===== src/rtl/dmem_pkg.sv =====
// Shared types and widths for the data-memory arbiter.
//   ADDR_W / DATA_W : default word-address and data widths
//   NUM_REQ         : number of requesters (0 = core LSU, 1 = DMA/debug)
//   state_t         : arbiter FSM states
//   req_t           : latched request payload (we, addr, wdata)
package dmem_pkg;

    localparam int unsigned ADDR_W  = 11;
    localparam int unsigned DATA_W  = 32;
    localparam int unsigned NUM_REQ = 2;

    typedef enum logic [1:0] {
        IDLE   = 2'd0,
        ACCESS = 2'd1,
        RESP   = 2'd2
    } state_t;

    typedef struct packed {
        logic              we;
        logic [ADDR_W-1:0] addr;
        logic [DATA_W-1:0] wdata;
    } req_t;

endpackage


===== src/rtl/dmem_rr_pick.sv =====
// Winner selection between the two requesters.
// Macro DMEM_ARB_RR_EN: defined -> round-robin, the last-granted requester
// loses a tie; undefined -> fixed priority, requester 0 wins every tie.
//   valid : request valids, bit N = requester N
//   last  : requester granted most recently (ignored in fixed priority)
//   grant : one-hot winner, all zero when nothing is valid
module dmem_rr_pick
    import dmem_pkg::*;
(
    input  logic [NUM_REQ-1:0] valid,
    input  logic               last,
    output logic [NUM_REQ-1:0] grant
);

`ifdef DMEM_ARB_RR_EN
    // On a tie the requester that did not win last time goes first.
    always_comb begin
        grant = '0;
        if (valid == 2'b11) begin
            grant = last ? 2'b01 : 2'b10;
        end else begin
            grant = valid;
        end
    end
`else
    logic unused_last;
    assign unused_last = last;

    // Requester 0 always has priority.
    always_comb begin
        grant = '0;
        if (valid[0]) begin
            grant = 2'b01;
        end else if (valid[1]) begin
            grant = 2'b10;
        end
    end
`endif

endmodule


===== src/rtl/dmem_arbiter.sv =====
// Two-port arbiter in front of a single-port data_memory with combinational
// read. One transaction is outstanding at a time: IDLE (accept) -> ACCESS
// (memory cycle) -> RESP (hold response until the owner takes it).
// Macro DMEM_ARB_RR_EN selects round-robin instead of fixed priority.
// Ports:
//   i_clk, i_rstn                : clock, async active-low reset
//   i_mN_req_valid/o_mN_req_ready: request handshake (ready is combinational)
//   i_mN_we/i_mN_addr/i_mN_wdata : request payload
//   o_mN_rsp_valid/i_mN_rsp_ready: response handshake
//   o_mN_rsp_rdata               : read data, 0 for write responses
//   o_mem_write/addr/wdata       : data_memory controls
//   i_mem_rdata                  : data_memory read data of o_mem_addr
module dmem_arbiter #(
    parameter int unsigned ADDR_W = dmem_pkg::ADDR_W,
    parameter int unsigned DATA_W = dmem_pkg::DATA_W
) (
    input  logic              i_clk,
    input  logic              i_rstn,

    input  logic              i_m0_req_valid,
    output logic              o_m0_req_ready,
    input  logic              i_m0_we,
    input  logic [ADDR_W-1:0] i_m0_addr,
    input  logic [DATA_W-1:0] i_m0_wdata,
    output logic              o_m0_rsp_valid,
    input  logic              i_m0_rsp_ready,
    output logic [DATA_W-1:0] o_m0_rsp_rdata,

    input  logic              i_m1_req_valid,
    output logic              o_m1_req_ready,
    input  logic              i_m1_we,
    input  logic [ADDR_W-1:0] i_m1_addr,
    input  logic [DATA_W-1:0] i_m1_wdata,
    output logic              o_m1_rsp_valid,
    input  logic              i_m1_rsp_ready,
    output logic [DATA_W-1:0] o_m1_rsp_rdata,

    output logic              o_mem_write,
    output logic [ADDR_W-1:0] o_mem_addr,
    output logic [DATA_W-1:0] o_mem_wdata,
    input  logic [DATA_W-1:0] i_mem_rdata
);
    import dmem_pkg::*;

    // Payload register widths follow the package struct.
    localparam int unsigned PA_W = dmem_pkg::ADDR_W;
    localparam int unsigned PD_W = dmem_pkg::DATA_W;

    state_t             state;
    req_t               req_q;
    req_t               win_req;
    logic               owner_q;
    logic               mem_write_q;
    logic [NUM_REQ-1:0] rsp_valid_q;
    logic [PD_W-1:0]    rsp_data_q;
    logic [NUM_REQ-1:0] valid;
    logic [NUM_REQ-1:0] pick;
    logic [NUM_REQ-1:0] grant;
    logic               last_q;
    logic               owner_ready;

    assign valid = {i_m1_req_valid, i_m0_req_valid};

    dmem_rr_pick u_pick (
        .valid (valid),
        .last  (last_q),
        .grant (pick)
    );

    // Grants only exist in IDLE; reset forces ready low with everything else.
    assign grant          = (i_rstn && (state == IDLE)) ? pick : '0;
    assign o_m0_req_ready = grant[0];
    assign o_m1_req_ready = grant[1];

    // Payload of the requester that wins this cycle.
    always_comb begin
        win_req = '0;
        if (pick[1]) begin
            win_req.we    = i_m1_we;
            win_req.addr  = PA_W'(i_m1_addr);
            win_req.wdata = PD_W'(i_m1_wdata);
        end else begin
            win_req.we    = i_m0_we;
            win_req.addr  = PA_W'(i_m0_addr);
            win_req.wdata = PD_W'(i_m0_wdata);
        end
    end

`ifdef DMEM_ARB_RR_EN
    // Last-granted pointer; reset value 1 lets requester 0 win the first tie.
    always_ff @(posedge i_clk or negedge i_rstn) begin
        if (!i_rstn) begin
            last_q <= 1'b1;
        end else if (|grant) begin
            last_q <= grant[1];
        end
    end
`else
    assign last_q = 1'b1;
`endif

    assign owner_ready = owner_q ? i_m1_rsp_ready : i_m0_rsp_ready;

    // Transaction FSM with registered memory and response outputs.
    always_ff @(posedge i_clk or negedge i_rstn) begin
        if (!i_rstn) begin
            state       <= IDLE;
            req_q       <= '0;
            owner_q     <= 1'b0;
            mem_write_q <= 1'b0;
            rsp_valid_q <= '0;
            rsp_data_q  <= '0;
        end else begin
            case (state)
                IDLE: begin
                    if (|grant) begin
                        req_q       <= win_req;
                        owner_q     <= grant[1];
                        mem_write_q <= win_req.we;
                        state       <= ACCESS;
                    end
                end
                ACCESS: begin
                    // The write strobe covers exactly this one cycle.
                    mem_write_q <= 1'b0;
                    rsp_data_q  <= req_q.we ? '0 : PD_W'(i_mem_rdata);
                    rsp_valid_q <= owner_q ? 2'b10 : 2'b01;
                    state       <= RESP;
                end
                RESP: begin
                    if (owner_ready) begin
                        rsp_valid_q <= '0;
                        state       <= IDLE;
                    end
                end
                default: begin
                    mem_write_q <= 1'b0;
                    rsp_valid_q <= '0;
                    state       <= IDLE;
                end
            endcase
        end
    end

    // Address and data come straight from the request register, so they
    // hold their last values outside ACCESS.
    assign o_mem_write    = mem_write_q;
    assign o_mem_addr     = ADDR_W'(req_q.addr);
    assign o_mem_wdata    = DATA_W'(req_q.wdata);
    assign o_m0_rsp_valid = rsp_valid_q[0];
    assign o_m1_rsp_valid = rsp_valid_q[1];
    assign o_m0_rsp_rdata = DATA_W'(rsp_data_q);
    assign o_m1_rsp_rdata = DATA_W'(rsp_data_q);

endmodule


===== config.mk =====
export PLATFORM = asap7
export DESIGN_NAME = dmem_arbiter
export DESIGN_NICKNAME = d
export VERILOG_FILES = /design/src/rtl/dmem_pkg.sv /design/src/rtl/dmem_rr_pick.sv /design/src/rtl/dmem_arbiter.sv
export SDC_FILE = /design/constraint.sdc
export NUM_CORES = 1
export LEC_CHECK = 0
export BUFFER_PORTS_ARGS = -buffer_cell BUFx2_ASAP7_75t_R
export CORE_MARGIN = 1
export CORE_UTILIZATION = 30
export CORNER = WC
export CTS_CLUSTER_DIAMETER = 10
export DETAILED_ROUTE_END_ITERATION = 12
export SLEW_MARGIN = 20
export SYNTH_ARGS = -nofsm -noshare
export SYNTH_HDL_FRONTEND = slang
export SYNTH_HIERARCHICAL = 1
export SYNTH_MINIMUM_KEEP_SIZE = 0
export SYNTH_SLANG_ARGS = --single-unit

===== constraint.sdc =====
# times in ps, capacitances in fF
create_clock -name i_clk -period 340 [get_ports i_clk]
set_input_delay 51 -clock i_clk [delete_from_list [all_inputs] [get_ports i_clk]]
set_output_delay 51 -clock i_clk [all_outputs]
set_load 10 [all_outputs]

==> results.json, run 1 <==
{
  "synthesis.area_sq_um": 66.7,
  "tritoncts": "done",
  "die_width_microns": 16.9,
  "max_slew_margin_pct": 43.9,
  "clkLatencyLatePin_ps": 93,
  "max-clock-path-buffers": 2,
  "grt_pass1_wl_microns": 2600,
  "power_density_nw_per_um2": 18200,
  "clock-sinks": 82,
  "initial_cell_density_of_the_core_pct": 30.8,
  "grt_setup_unrepaired": "yes",
  "clock_skew_ps": 6.29,
  "clock_power_share_pct": 8.2,
  "net-switching-power_uw": 933,
  "cap_violations": 0,
  "final_layout_size_suffix_gt1_share_pct": 45.6,
  "finalWeightedCongestion": 0.542,
  "htreeDepth": 3,
  "yosysSeqAreaShare_pct": 46.6,
  "num-nets-final": 954,
  "area_growth_pct": 40.0,
  "synthCells": 534,
  "place.port_buffers": 237,
  "synth.top_cells.by_area": "DFFASRHQNx1 (47%), BUFx2 (11%), INVx1 (8.3%), OA211x2 (7.7%), AOI21x1 (7.5%)",
  "route.final.wire_length_microns": 1730,
  "cts_made_buffers": 9,
  "drt_pass1_iterations": 4,
  "path_clk_slew_ps": 39,
  "crit_path_time_final_ps": 372,
  "switching_share_pct": 54.8,
  "critical_path_peak_fanout": 3,
  "master_cell_of_the_clock_root_buffer": "BUFx4",
  "worstSetupPathType": "flip-flop to primary output",
  "finish.cell_count_without_fillers": 941,
  "grt.total_usage_pct": 7.18,
  "power.internal_uw": 770,
  "detailedPlacementHpwl_microns": 1290,
  "run_status": "finished with violations",
  "final.fill_count": 1156,
  "postSynthAreaPerCell_sq_um": 0.125,
  "critPathLaunchType": "flip-flop",
  "yosysTopAreaCell": "DFFASRHQNx1",
  "vias": 5364,
  "synth.lib_cells_used.distinct": 22,
  "crit_required_ps": 289,
  "fin_setup_tns_ps": -1200,
  "failing_checks": "setup timing",
  "drt_iter0_markers": 107,
  "fin_hold_ws_ps": 7.05,
  "die_h_microns": 16.9,
  "combinational_group_share_of_total_power_pct": 66.4,
  "antenna_cells": 0,
  "global_route.overflow_total": 0,
  "maximum_number_of_pins_on_one_net_before_global_route_repair": 60,
  "ys_seq_elements": 82,
  "die_area_sq_um": 286,
  "setup_slack_of_the_critical_path_after_layout_ps": -32.1,
  "pwr-share-seq_pct": 25.4,
  "vias_per_cell": 5.70,
  "avgRoutedWirePerCell_microns": 1.83,
  "floorplan.core_area_sq_um": 217,
  "max_slew_violation_count": 0,
  "place.detailed.instances": 880,
  "endpoints_failing_hold": 0,
  "netlist.area_leader.share_pct": 46.6,
  "synth-warning-count": 33,
  "drt_drc_violations_left": 0,
  "p_leak_uw": 1.03,
  "max_freq_mhz": 2690,
  "fp-row-count": 54,
  "tightest_slew_ps": 179,
  "worstSetupEndpointType": "primary output",
  "number_of_endpoints_failing_setup_at_the_final_stage": 75,
  "worstPathArrival_ps": 321,
  "hold_path_class": "primary input to flip-flop",
  "pre_cts_slack_ps": -31.1,
  "finalCritPeriodShare_pct": 109,
  "worst_ir_drop_vdd_uv": 6270,
  "antenna_left": 0,
  "design.portCount": 238,
  "grt_pass1_vias": 5045
}
## what timing repair did
| item | CTS | global route |
|---|---|---|
| resized for setup | 45 | 96 |
| cloned | 5 | 1 |
| pin swaps | 1 | 1 |
| hold buffers | 28 | 4 |
| hold endpoints to repair | 28 | 4 |
| setup buffers | 1 | 6 |
| setup endpoints to repair | 88 | 171 |
## cell type report
type | instances | area (sq um) | share of cell area [%]
multi-input cells | 219 | 22.1 | 23.7
well taps | 108 | 3.15 | 3.37
repair buffers | 306 | 26.0 | 27.9
inverters | 128 | 5.73 | 6.13
tie cells | 82 | 3.59 | 3.84
flip-flops and latches | 82 | 31.1 | 33.3
clock inverters | 3 | 0.248 | 0.265
clock buffers | 13 | 1.47 | 1.58
## flip-flops by register name (all words and copies together) (netlist names)
signal          count
state               2
owner_q             1
rsp_valid_q         2
o_mem_wdata        32
o_mem_write         1
o_m0_rsp_rdata     32
o_mem_addr         11
req_q               1
## cells by family (layout without fill, tap and decap cells)
kind of cell    count (synthesis)  in the layout  share of synthesized area, %
simple gates                   90             90                          12.1
other cells                     1             82                        0.0655
buf+inv                       232            450                          20.5
compound gates                129            129                          20.8
flops                          82             82                          46.6
## layout by cell type, fill, tap and decap left out, types with 19 or more instances in the layout
cell         instances
BUFx2              181
BUFx6f              19
AO21x1              39
NAND2x1             46
DFFASRHQNx1         82
AND3x1              33
AOI21x1             43
INVx1              122
OA211x2             44
BUFx3              100
TIEHIx1             82
## cells in the mapped netlist (all sizes together)
cell       instances
INV              128
BUF              104
DFFASRHQN         82
NAND2             48
OA211             44
AOI21             43
AO21              39
AND3              34
AND2               4
NOR2               2
OR3                2
AO32               1
OA21               1
OAI21              1
TIEHI              1
## per-layer routing
metal | vias up | global-route usage, % | wire length [microns] | share of wire (%)
M1 | 2089 | - | - | -
M2 | 2807 | 15.7 | 651 | 38
M3 | 370 | 12.2 | 722 | 42
M4 | 96 | 5.19 | 271 | 16
M5 | 2 | 2.63 | 80 | 4.6
M6 | 0 | 0 | 0 | 0
M7 | - | 0 | 0 | 0
## worst max-delay path, stage by stage (launching register included)
cell	delay, ps
DFFASRHQNx1	102
AND3x4	56
NAND2x2	21
INVx2	13
BUFx6f	33
## final timing paths
kind	start	to	slack [ps]	cells after the start
max reg2reg	state[0]$_DFFE_PN0P_	o_mem_addr[10]$_DFFE_PN0P_	-31	6
min in group asynchronous	i_rstn	state[0]$_DFFE_PN0P_	11	2
max	state[0]$_DFFE_PN0P_	o_m0_req_ready	-32	4
min reg2reg	o_mem_wdata[12]$_DFFE_PN0P_	o_mem_wdata[12]$_DFFE_PN0P_	83	1
min	i_m1_wdata[28]	o_mem_wdata[28]$_DFFE_PN0P_	7	4
max in group asynchronous	i_rstn	o_mem_addr[8]$_DFFE_PN0P_	141	3
## power by group through the flow
stage                     combinational (uW)  sequential (uW)  clock [uW]
after floorplan                          916              435           0
after global placement                  1040              440           0
after detailed placement                1050              440           0
after CTS                               1070              434         144
after global routing                    1170              439         151
final                                   1130              432         140
## per-stage QoR
stage	instance area, sq um	utilization, %	power (uW)
2_1_floorplan	70.3	-	1350
3_3_place_gp	85.4	39.4	1480
3_5_place_dp	85.4	39.4	1490
4_1_cts	91.1	42.1	1650
5_1_grt	93.4	43.2	1760
6_report	93.4	43.2	1700
Power figures use the tool's default switching activity.
==> inputs of run 2 (changes only) <==
--- a/config.mk
+++ b/config.mk
@@ -6,6 +6,7 @@
 export NUM_CORES = 1
 export LEC_CHECK = 0
 export BUFFER_PORTS_ARGS = -buffer_cell BUFx2_ASAP7_75t_R
+export CORE_ASPECT_RATIO = 0.5
 export CORE_MARGIN = 1
 export CORE_UTILIZATION = 30
 export CORNER = WC
==> run 2 against run 1 <==
Effect of this change: the run still ends with setup timing unresolved; critical endpoint unchanged; register-to-register slack improved by 2 ps; sequential power about the same; combinational power increased by 4%.
==> results.json, run 2 (same netlist as run 1, synthesis figures left out) <==
{
  "run_status": "finished with violations",
  "failing_checks": "setup timing",
  "cts_made_buffers": 9,
  "drt_pass1_iterations": 4,
  "max_freq_mhz": 2650,
  "finalWeightedCongestion": 0.557,
  "design.portCount": 238,
  "num-nets-final": 1000,
  "floorplan.core_area_sq_um": 216,
  "most_frequent_standard_cell_in_the_layout_excluding_fill_and_tap_cells": "BUFx2",
  "master_cell_of_the_clock_root_buffer": "BUFx4",
  "worstSetupEndpointType": "primary output",
  "critPathLaunchType": "flip-flop",
  "maximum_number_of_pins_on_one_net_before_global_route_repair": 65,
  "endpoints_failing_hold": 0,
  "most_frequent_cells_in_the_layout": "BUFx2 (212), INVx1 (120), BUFx3 (104)",
  "fin_setup_tns_ps": -1572,
  "critical_path_peak_fanout": 3,
  "die_width_microns": 23.1,
  "avgRoutedWirePerCell_microns": 1.85,
  "post-layout-total-power_uw": 1750,
  "die_area_sq_um": 290,
  "grt_setup_unrepaired": "yes",
  "vias": 5735,
  "wl_m4_microns": 132,
  "postLayoutCoreUtil_pct": 44.5,
  "final_layout_size_suffix_gt1_share_pct": 48.7,
  "tightest_slew_ps": 208,
  "clock_skew_ps": 7.97,
  "final.fill_count": 1140,
  "vias_per_cell": 6.01,
  "clock-sinks": 82,
  "route.layer.m2.wl_microns": 596,
  "clkLatencyLatePin_ps": 97,
  "antenna_cells": 0,
  "drt_drc_violations_left": 0,
  "number_of_endpoints_failing_setup_at_the_final_stage": 78,
  "grt_pass1_vias": 5623,
  "die_h_microns": 12.5,
  "max-clock-path-buffers": 2,
  "cap_violations": 0,
  "hold_path_class": "primary input to async pin",
  "drt_iter0_markers": 93,
  "power_density_nw_per_um2": 18200,
  "global_route.overflow_total": 0,
  "finish.cell_count_without_fillers": 955,
  "regArea_sq_um": 31.1,
  "initial_cell_density_of_the_core_pct": 30.9,
  "path_clk_slew_ps": 40,
  "fp-row-count": 38,
  "place.detailed.instances": 845,
  "grt.total_usage_pct": 7.30,
  "antenna_left": 0,
  "pre_cts_slack_ps": -32.8,
  "worst_ir_drop_vdd_uv": 8520,
  "worstPathArrival_ps": 326,
  "htreeDepth": 3,
  "crit_path_time_final_ps": 377,
  "route.final.wire_length_microns": 1770,
  "r2r_depth": 7,
  "max_slew_violation_count": 0,
  "setup_slack_of_the_critical_path_after_layout_ps": -37.0,
  "detailedPlacementHpwl_microns": 1250,
  "area_growth_pct": 44.1,
  "crit_required_ps": 289,
  "tritoncts": "done",
  "area_of_the_multi_input_gates_sq_um": 22.2,
  "routed-wl-m3_microns": 867,
  "worstSetupPathType": "flip-flop to primary output",
  "grt_pass1_wl_microns": 2710,
  "p_leak_uw": 1.10,
  "finalCritPeriodShare_pct": 111,
  "place.port_buffers": 237,
  "max_slew_margin_pct": 34.9
}
-- run 2: cell count changes in the layout (fill, tap and decap cells not counted), moves of 2 or more --
cell / previous run / this run
BUFx2: 181 / 212
BUFx3: 100 / 104
INVx5: 0 / 4
INVx4: 3 / 6
BUFx4f: 1 / 3
BUFx6f: 19 / 21
INVx1: 122 / 120
-- run 2: timing repair --
item	4_1_cts	5_1_grt
gates cloned	9	2
hold buffers	34	25
setup endpoints to repair	121	169
gates resized for setup	95	97
hold endpoints to repair	34	17
setup buffers	5	20
pin swaps	1	1
-- run 2: report_power, final --
part	internal [uW]	switching [uW]	total (uW)	leakage (uW)
clock network	60.8	80.3	141	0.0295
logic	360	815	1180	0.880
registers	375	54.7	429	0.195
-- run 2: area by class of cell --
cell class	count	area share (%)
inverters	128	6.08
repair buffers	345	30.0
clock inverters	5	0.455
clock buffers	11	1.35
flip-flops and latches	82	32.3
repair inverters	7	0.698
multi-input cells	219	23.1
well taps	76	2.31
tie cells	82	3.73
-- run 2: final timing paths --
path                                        startpoint                              to  slack, ps
setup / recovery                  state[0]$_DFFE_PN0P_                  o_m0_req_ready        -37
hold / removal                                  i_rstn      o_mem_wdata[5]$_DFFE_PN0P_          3
setup reg to reg                  state[0]$_DFFE_PN0P_  o_m0_rsp_rdata[12]$_DFFE_PN0P_        -29
hold reg to reg            o_mem_wdata[11]$_DFFE_PN0P_     o_mem_wdata[11]$_DFFE_PN0P_         83
max in group asynchronous                       i_rstn  o_m0_rsp_rdata[20]$_DFFE_PN0P_        137
min in group i_clk                      i_m1_wdata[14]     o_mem_wdata[14]$_DFFE_PN0P_          5
-- run 2: per-layer routing --
| metal | vias up | global-route usage (%) | part of all wire [%] |
|---|---|---|---|
| M1 | 2181 | - | - |
| M2 | 2982 | 13.8 | 34 |
| M3 | 379 | 14.6 | 49 |
| M4 | 189 | 2.83 | 7.5 |
| M5 | 2 | 4.74 | 9.5 |
| M6 | 2 | 0 | 0 |
| M7 | - | 0 | 0.057 |
-- run 2: critical path, stage by stage (launching register included) --
cell	delay, ps
DFFASRHQNx1	104
AND3x4	56
NAND2x2	20
INVx2	13
BUFx6f	33
-- run 2: metrics by stage --
step | hold WS (ps) | instance area [sq um]
floorplan | 22.8 | 70.3
global placement | 83.8 | 83.9
detailed placement | 84.1 | 83.9
CTS | 0.133 | 91.0
global route | -0.292 | 96.1
finish | 2.98 | 96.1
==> inputs of run 3 (changes only) <==
--- a/config.mk
+++ b/config.mk
@@ -5,8 +5,9 @@
 export SDC_FILE = /design/constraint.sdc
 export NUM_CORES = 1
 export LEC_CHECK = 0
+export ABC_AREA = 1
 export BUFFER_PORTS_ARGS = -buffer_cell BUFx2_ASAP7_75t_R
-export CORE_ASPECT_RATIO = 0.5
+export CORE_ASPECT_RATIO = 1.2
 export CORE_MARGIN = 1
 export CORE_UTILIZATION = 30
 export CORNER = WC
==> run 3 against run 2 <==
Effect of this change: the flow still finishes with violations (setup timing); combinational power grew 4%; die area grew 6.5%; utilization grew 0.29 points; non-clock buffer count grew 1; fmax shrank 3.8%; first-iteration DRC count grew 29%; clock-buffer cell count grew 2; largest power group unchanged.
==> results.json, run 3 <==
{
  "run_status": "finished with violations",
  "failing_checks": "setup timing",
  "tritoncts": "done",
  "regArea_sq_um": 31.1,
  "avgRoutedWirePerCell_microns": 1.69,
  "floorplan.core_area_sq_um": 237,
  "drt_drc_violations_left": 0,
  "drt_pass1_iterations": 4,
  "antenna_left": 0,
  "ys_seq_elements": 82,
  "master_cell_of_the_clock_root_buffer": "BUFx4",
  "max-clock-path-buffers": 2,
  "worst_ir_drop_vdd_uv": 5860,
  "critPathLaunchType": "flip-flop",
  "grt_pass1_wl_microns": 2660,
  "worstSetupPathType": "flip-flop to primary output",
  "yosysTopAreaCell": "DFFASRHQNx1",
  "num-nets-final": 1074,
  "power_density_nw_per_um2": 16700,
  "worstSetupEndpointType": "primary output",
  "die_area_sq_um": 309,
  "detailedPlacementHpwl_microns": 1270,
  "grt_pass1_vias": 5444,
  "fp-row-count": 62,
  "final_cell_area_sq_um": 106,
  "endpoints_failing_hold": 0,
  "vias": 5695,
  "htreeDepth": 3,
  "vias_per_cell": 5.29,
  "synth-async-reset-ratio_pct": 100,
  "synthesis.area_sq_um": 72.7,
  "initial_cell_density_of_the_core_pct": 30.7,
  "p_leak_uw": 1.25,
  "synth_most_common_cell": "NAND2x1",
  "hold_path_class": "primary input to flip-flop",
  "worstPathArrival_ps": 341,
  "synth.lib_cells_used.distinct": 18,
  "maximum_number_of_pins_on_one_net_before_global_route_repair": 60,
  "number_of_endpoints_failing_setup_at_the_final_stage": 82,
  "area_of_the_multi_input_gates_sq_um": 28.3,
  "grt_setup_unrepaired": "yes",
  "design.portCount": 238,
  "pwr-share-seq_pct": 22.8,
  "post-layout-total-power_uw": 1770,
  "power.internal_uw": 822,
  "global_route.overflow_total": 0,
  "placement.cell_area_sq_um": 91.1,
  "net-switching-power_uw": 944,
  "grt.total_usage_pct": 6.78,
  "tightest_slew_ps": 186,
  "wl_m4_microns": 243,
  "final_layout_size_suffix_gt1_share_pct": 45.5,
  "combinational_group_share_of_total_power_pct": 69.3,
  "most_frequent_standard_cell_in_the_layout_excluding_fill_and_tap_cells": "BUFx2",
  "clock_power_share_pct": 7.9,
  "most_frequent_cells_in_the_layout": "BUFx2 (208), NAND2x1 (136), INVx1 (102)",
  "drt_iter0_markers": 120,
  "route.layer.m2.wl_microns": 626,
  "switching_share_pct": 53.4,
  "ys.flop_type": "DFFASRHQNx1",
  "final.fill_count": 1271,
  "clkLatencyLatePin_ps": 93,
  "cap_violations": 0,
  "synth_common_cells": "NAND2x1 (140), INVx1 (119), BUFx2 (93)",
  "routed-wl-m3_microns": 855,
  "finalWeightedCongestion": 0.520,
  "netlist.area_leader.share_pct": 42.8,
  "die_h_microns": 19.0,
  "clock_skew_ps": 5.27,
  "max_slew_violation_count": 0,
  "die_width_microns": 16.2,
  "area_growth_pct": 46.0,
  "critical_path_peak_fanout": 3,
  "postSynthAreaPerCell_sq_um": 0.119,
  "crit_path_time_final_ps": 392,
  "finalCritPeriodShare_pct": 115,
  "clock-sinks": 82,
  "setup_slack_of_the_critical_path_after_layout_ps": -52.0,
  "cts_made_buffers": 9,
  "antenna_cells": 0,
  "path_clk_slew_ps": 40,
  "max_slew_margin_pct": 41.9,
  "yosysSeqAreaShare_pct": 42.8,
  "max_freq_mhz": 2550,
  "synthCells": 613,
  "place.port_buffers": 237,
  "synth-warning-count": 33,
  "crit_required_ps": 289,
  "synth.top_cells.by_area": "DFFASRHQNx1 (43%), NAND2x1 (17%), BUFx2 (9.3%), INVx1 (7.2%), OAI21x1 (5.8%)",
  "route.final.wire_length_microns": 1820
}
-- run 3: final timing paths --
path / start / endpoint / slack [ps] / cells after the start
max in group asynchronous: i_rstn / o_m0_rsp_rdata[28]$_DFFE_PN0P_ / 268 / 2
min in group asynchronous: i_rstn / o_mem_wdata[7]$_DFFE_PN0P_ / 13 / 2
worst min-delay path: i_m0_wdata[14] / o_mem_wdata[14]$_DFFE_PN0P_ / 7 / 4
worst min register to register: rsp_valid_q[0]$_DFFE_PN0P_ / rsp_valid_q[0]$_DFFE_PN0P_ / 81 / 1
worst max register to register: state[0]$_DFFE_PN0P_ / o_m0_rsp_rdata[7]$_DFFE_PN0P_ / -51 / 9
worst max-delay path: state[0]$_DFFE_PN0P_ / o_m0_req_ready / -52 / 4
-- run 3: logic make-up (layout without fill, tap and decap cells) --
group	Yosys count	count (layout)	synth area share (%)
flip-flops	82	82	42.8
AND/OR/NAND/NOR	223	223	27.1
other	1	82	0.0602
buffers and inverters	224	483	18.5
AO/OA/AOI/OAI	83	83	11.6
-- run 3: repair_timing --
| item | CTS | global route |
|---|---|---|
| hold endpoints to repair | 33 | 5 |
| hold buffers | 33 | 5 |
| setup endpoints to repair | 84 | 183 |
| gates resized for setup | 88 | 163 |
| setup buffers | 9 | 30 |
| gates cloned | 4 | 8 |
| pin swaps | 3 | 4 |
-- run 3: worst max-delay path, cell delays in order (launching register included) --
cell and delay, ps:
DFFASRHQNx1 113, NAND2x2 33, NOR2x2 27, AND2x2 37
BUFx6f 34
-- run 3: final cells by class --
| class | count | area share (%) |
|---|---|---|
| clock buffers | 13 | 1.33 |
| inverters | 121 | 5.33 |
| clock inverters | 3 | 0.261 |
| repair buffers | 346 | 30.2 |
| multi-input cells | 306 | 26.7 |
| flip-flops and latches | 82 | 29.3 |
| well taps | 124 | 3.41 |
| tie cells | 82 | 3.38 |
-- run 3: routing by layer --
layer / vias up / track usage, % / part of all wire (%)
M2: 2900 / 13.7 / 34
M4: 114 / 3.75 / 13
M6: 0 / 0 / 0
M7: - / 0 / 0
M3: 360 / 13.2 / 47
M1: 2321 / - / -
M5: 0 / 2.71 / 5.3
-- run 3: metrics by stage --
| stage | TNS [ps] | util, % | hold WS [ps] | worst slack, ps | cells |
|---|---|---|---|---|---|
| final | -2418 | 44.8 | 7.16 | -52.0 | 1077 |
| after global placement | -0.581 | 38.5 | 81.5 | -0.581 | 972 |
| after floorplan | -150 | - | 22.8 | -4.16 | 694 |
| after CTS | -1688 | 41.4 | 2.05 | -59.1 | 1034 |
| after detailed placement | -13.5 | 38.5 | 81.7 | -3.32 | 972 |
| after global routing | -3338 | 44.8 | 0.0949 | -70.3 | 1077 |
-- run 3: power groups by stage --
stage               logic (uW)  clock network, uW  registers, uW
global route              1270                150            407
global placement          1030                  0            412
detailed placement        1030                  0            413
floorplan                  915                  0            407
finish                    1230                140            402
CTS                       1090                144            405
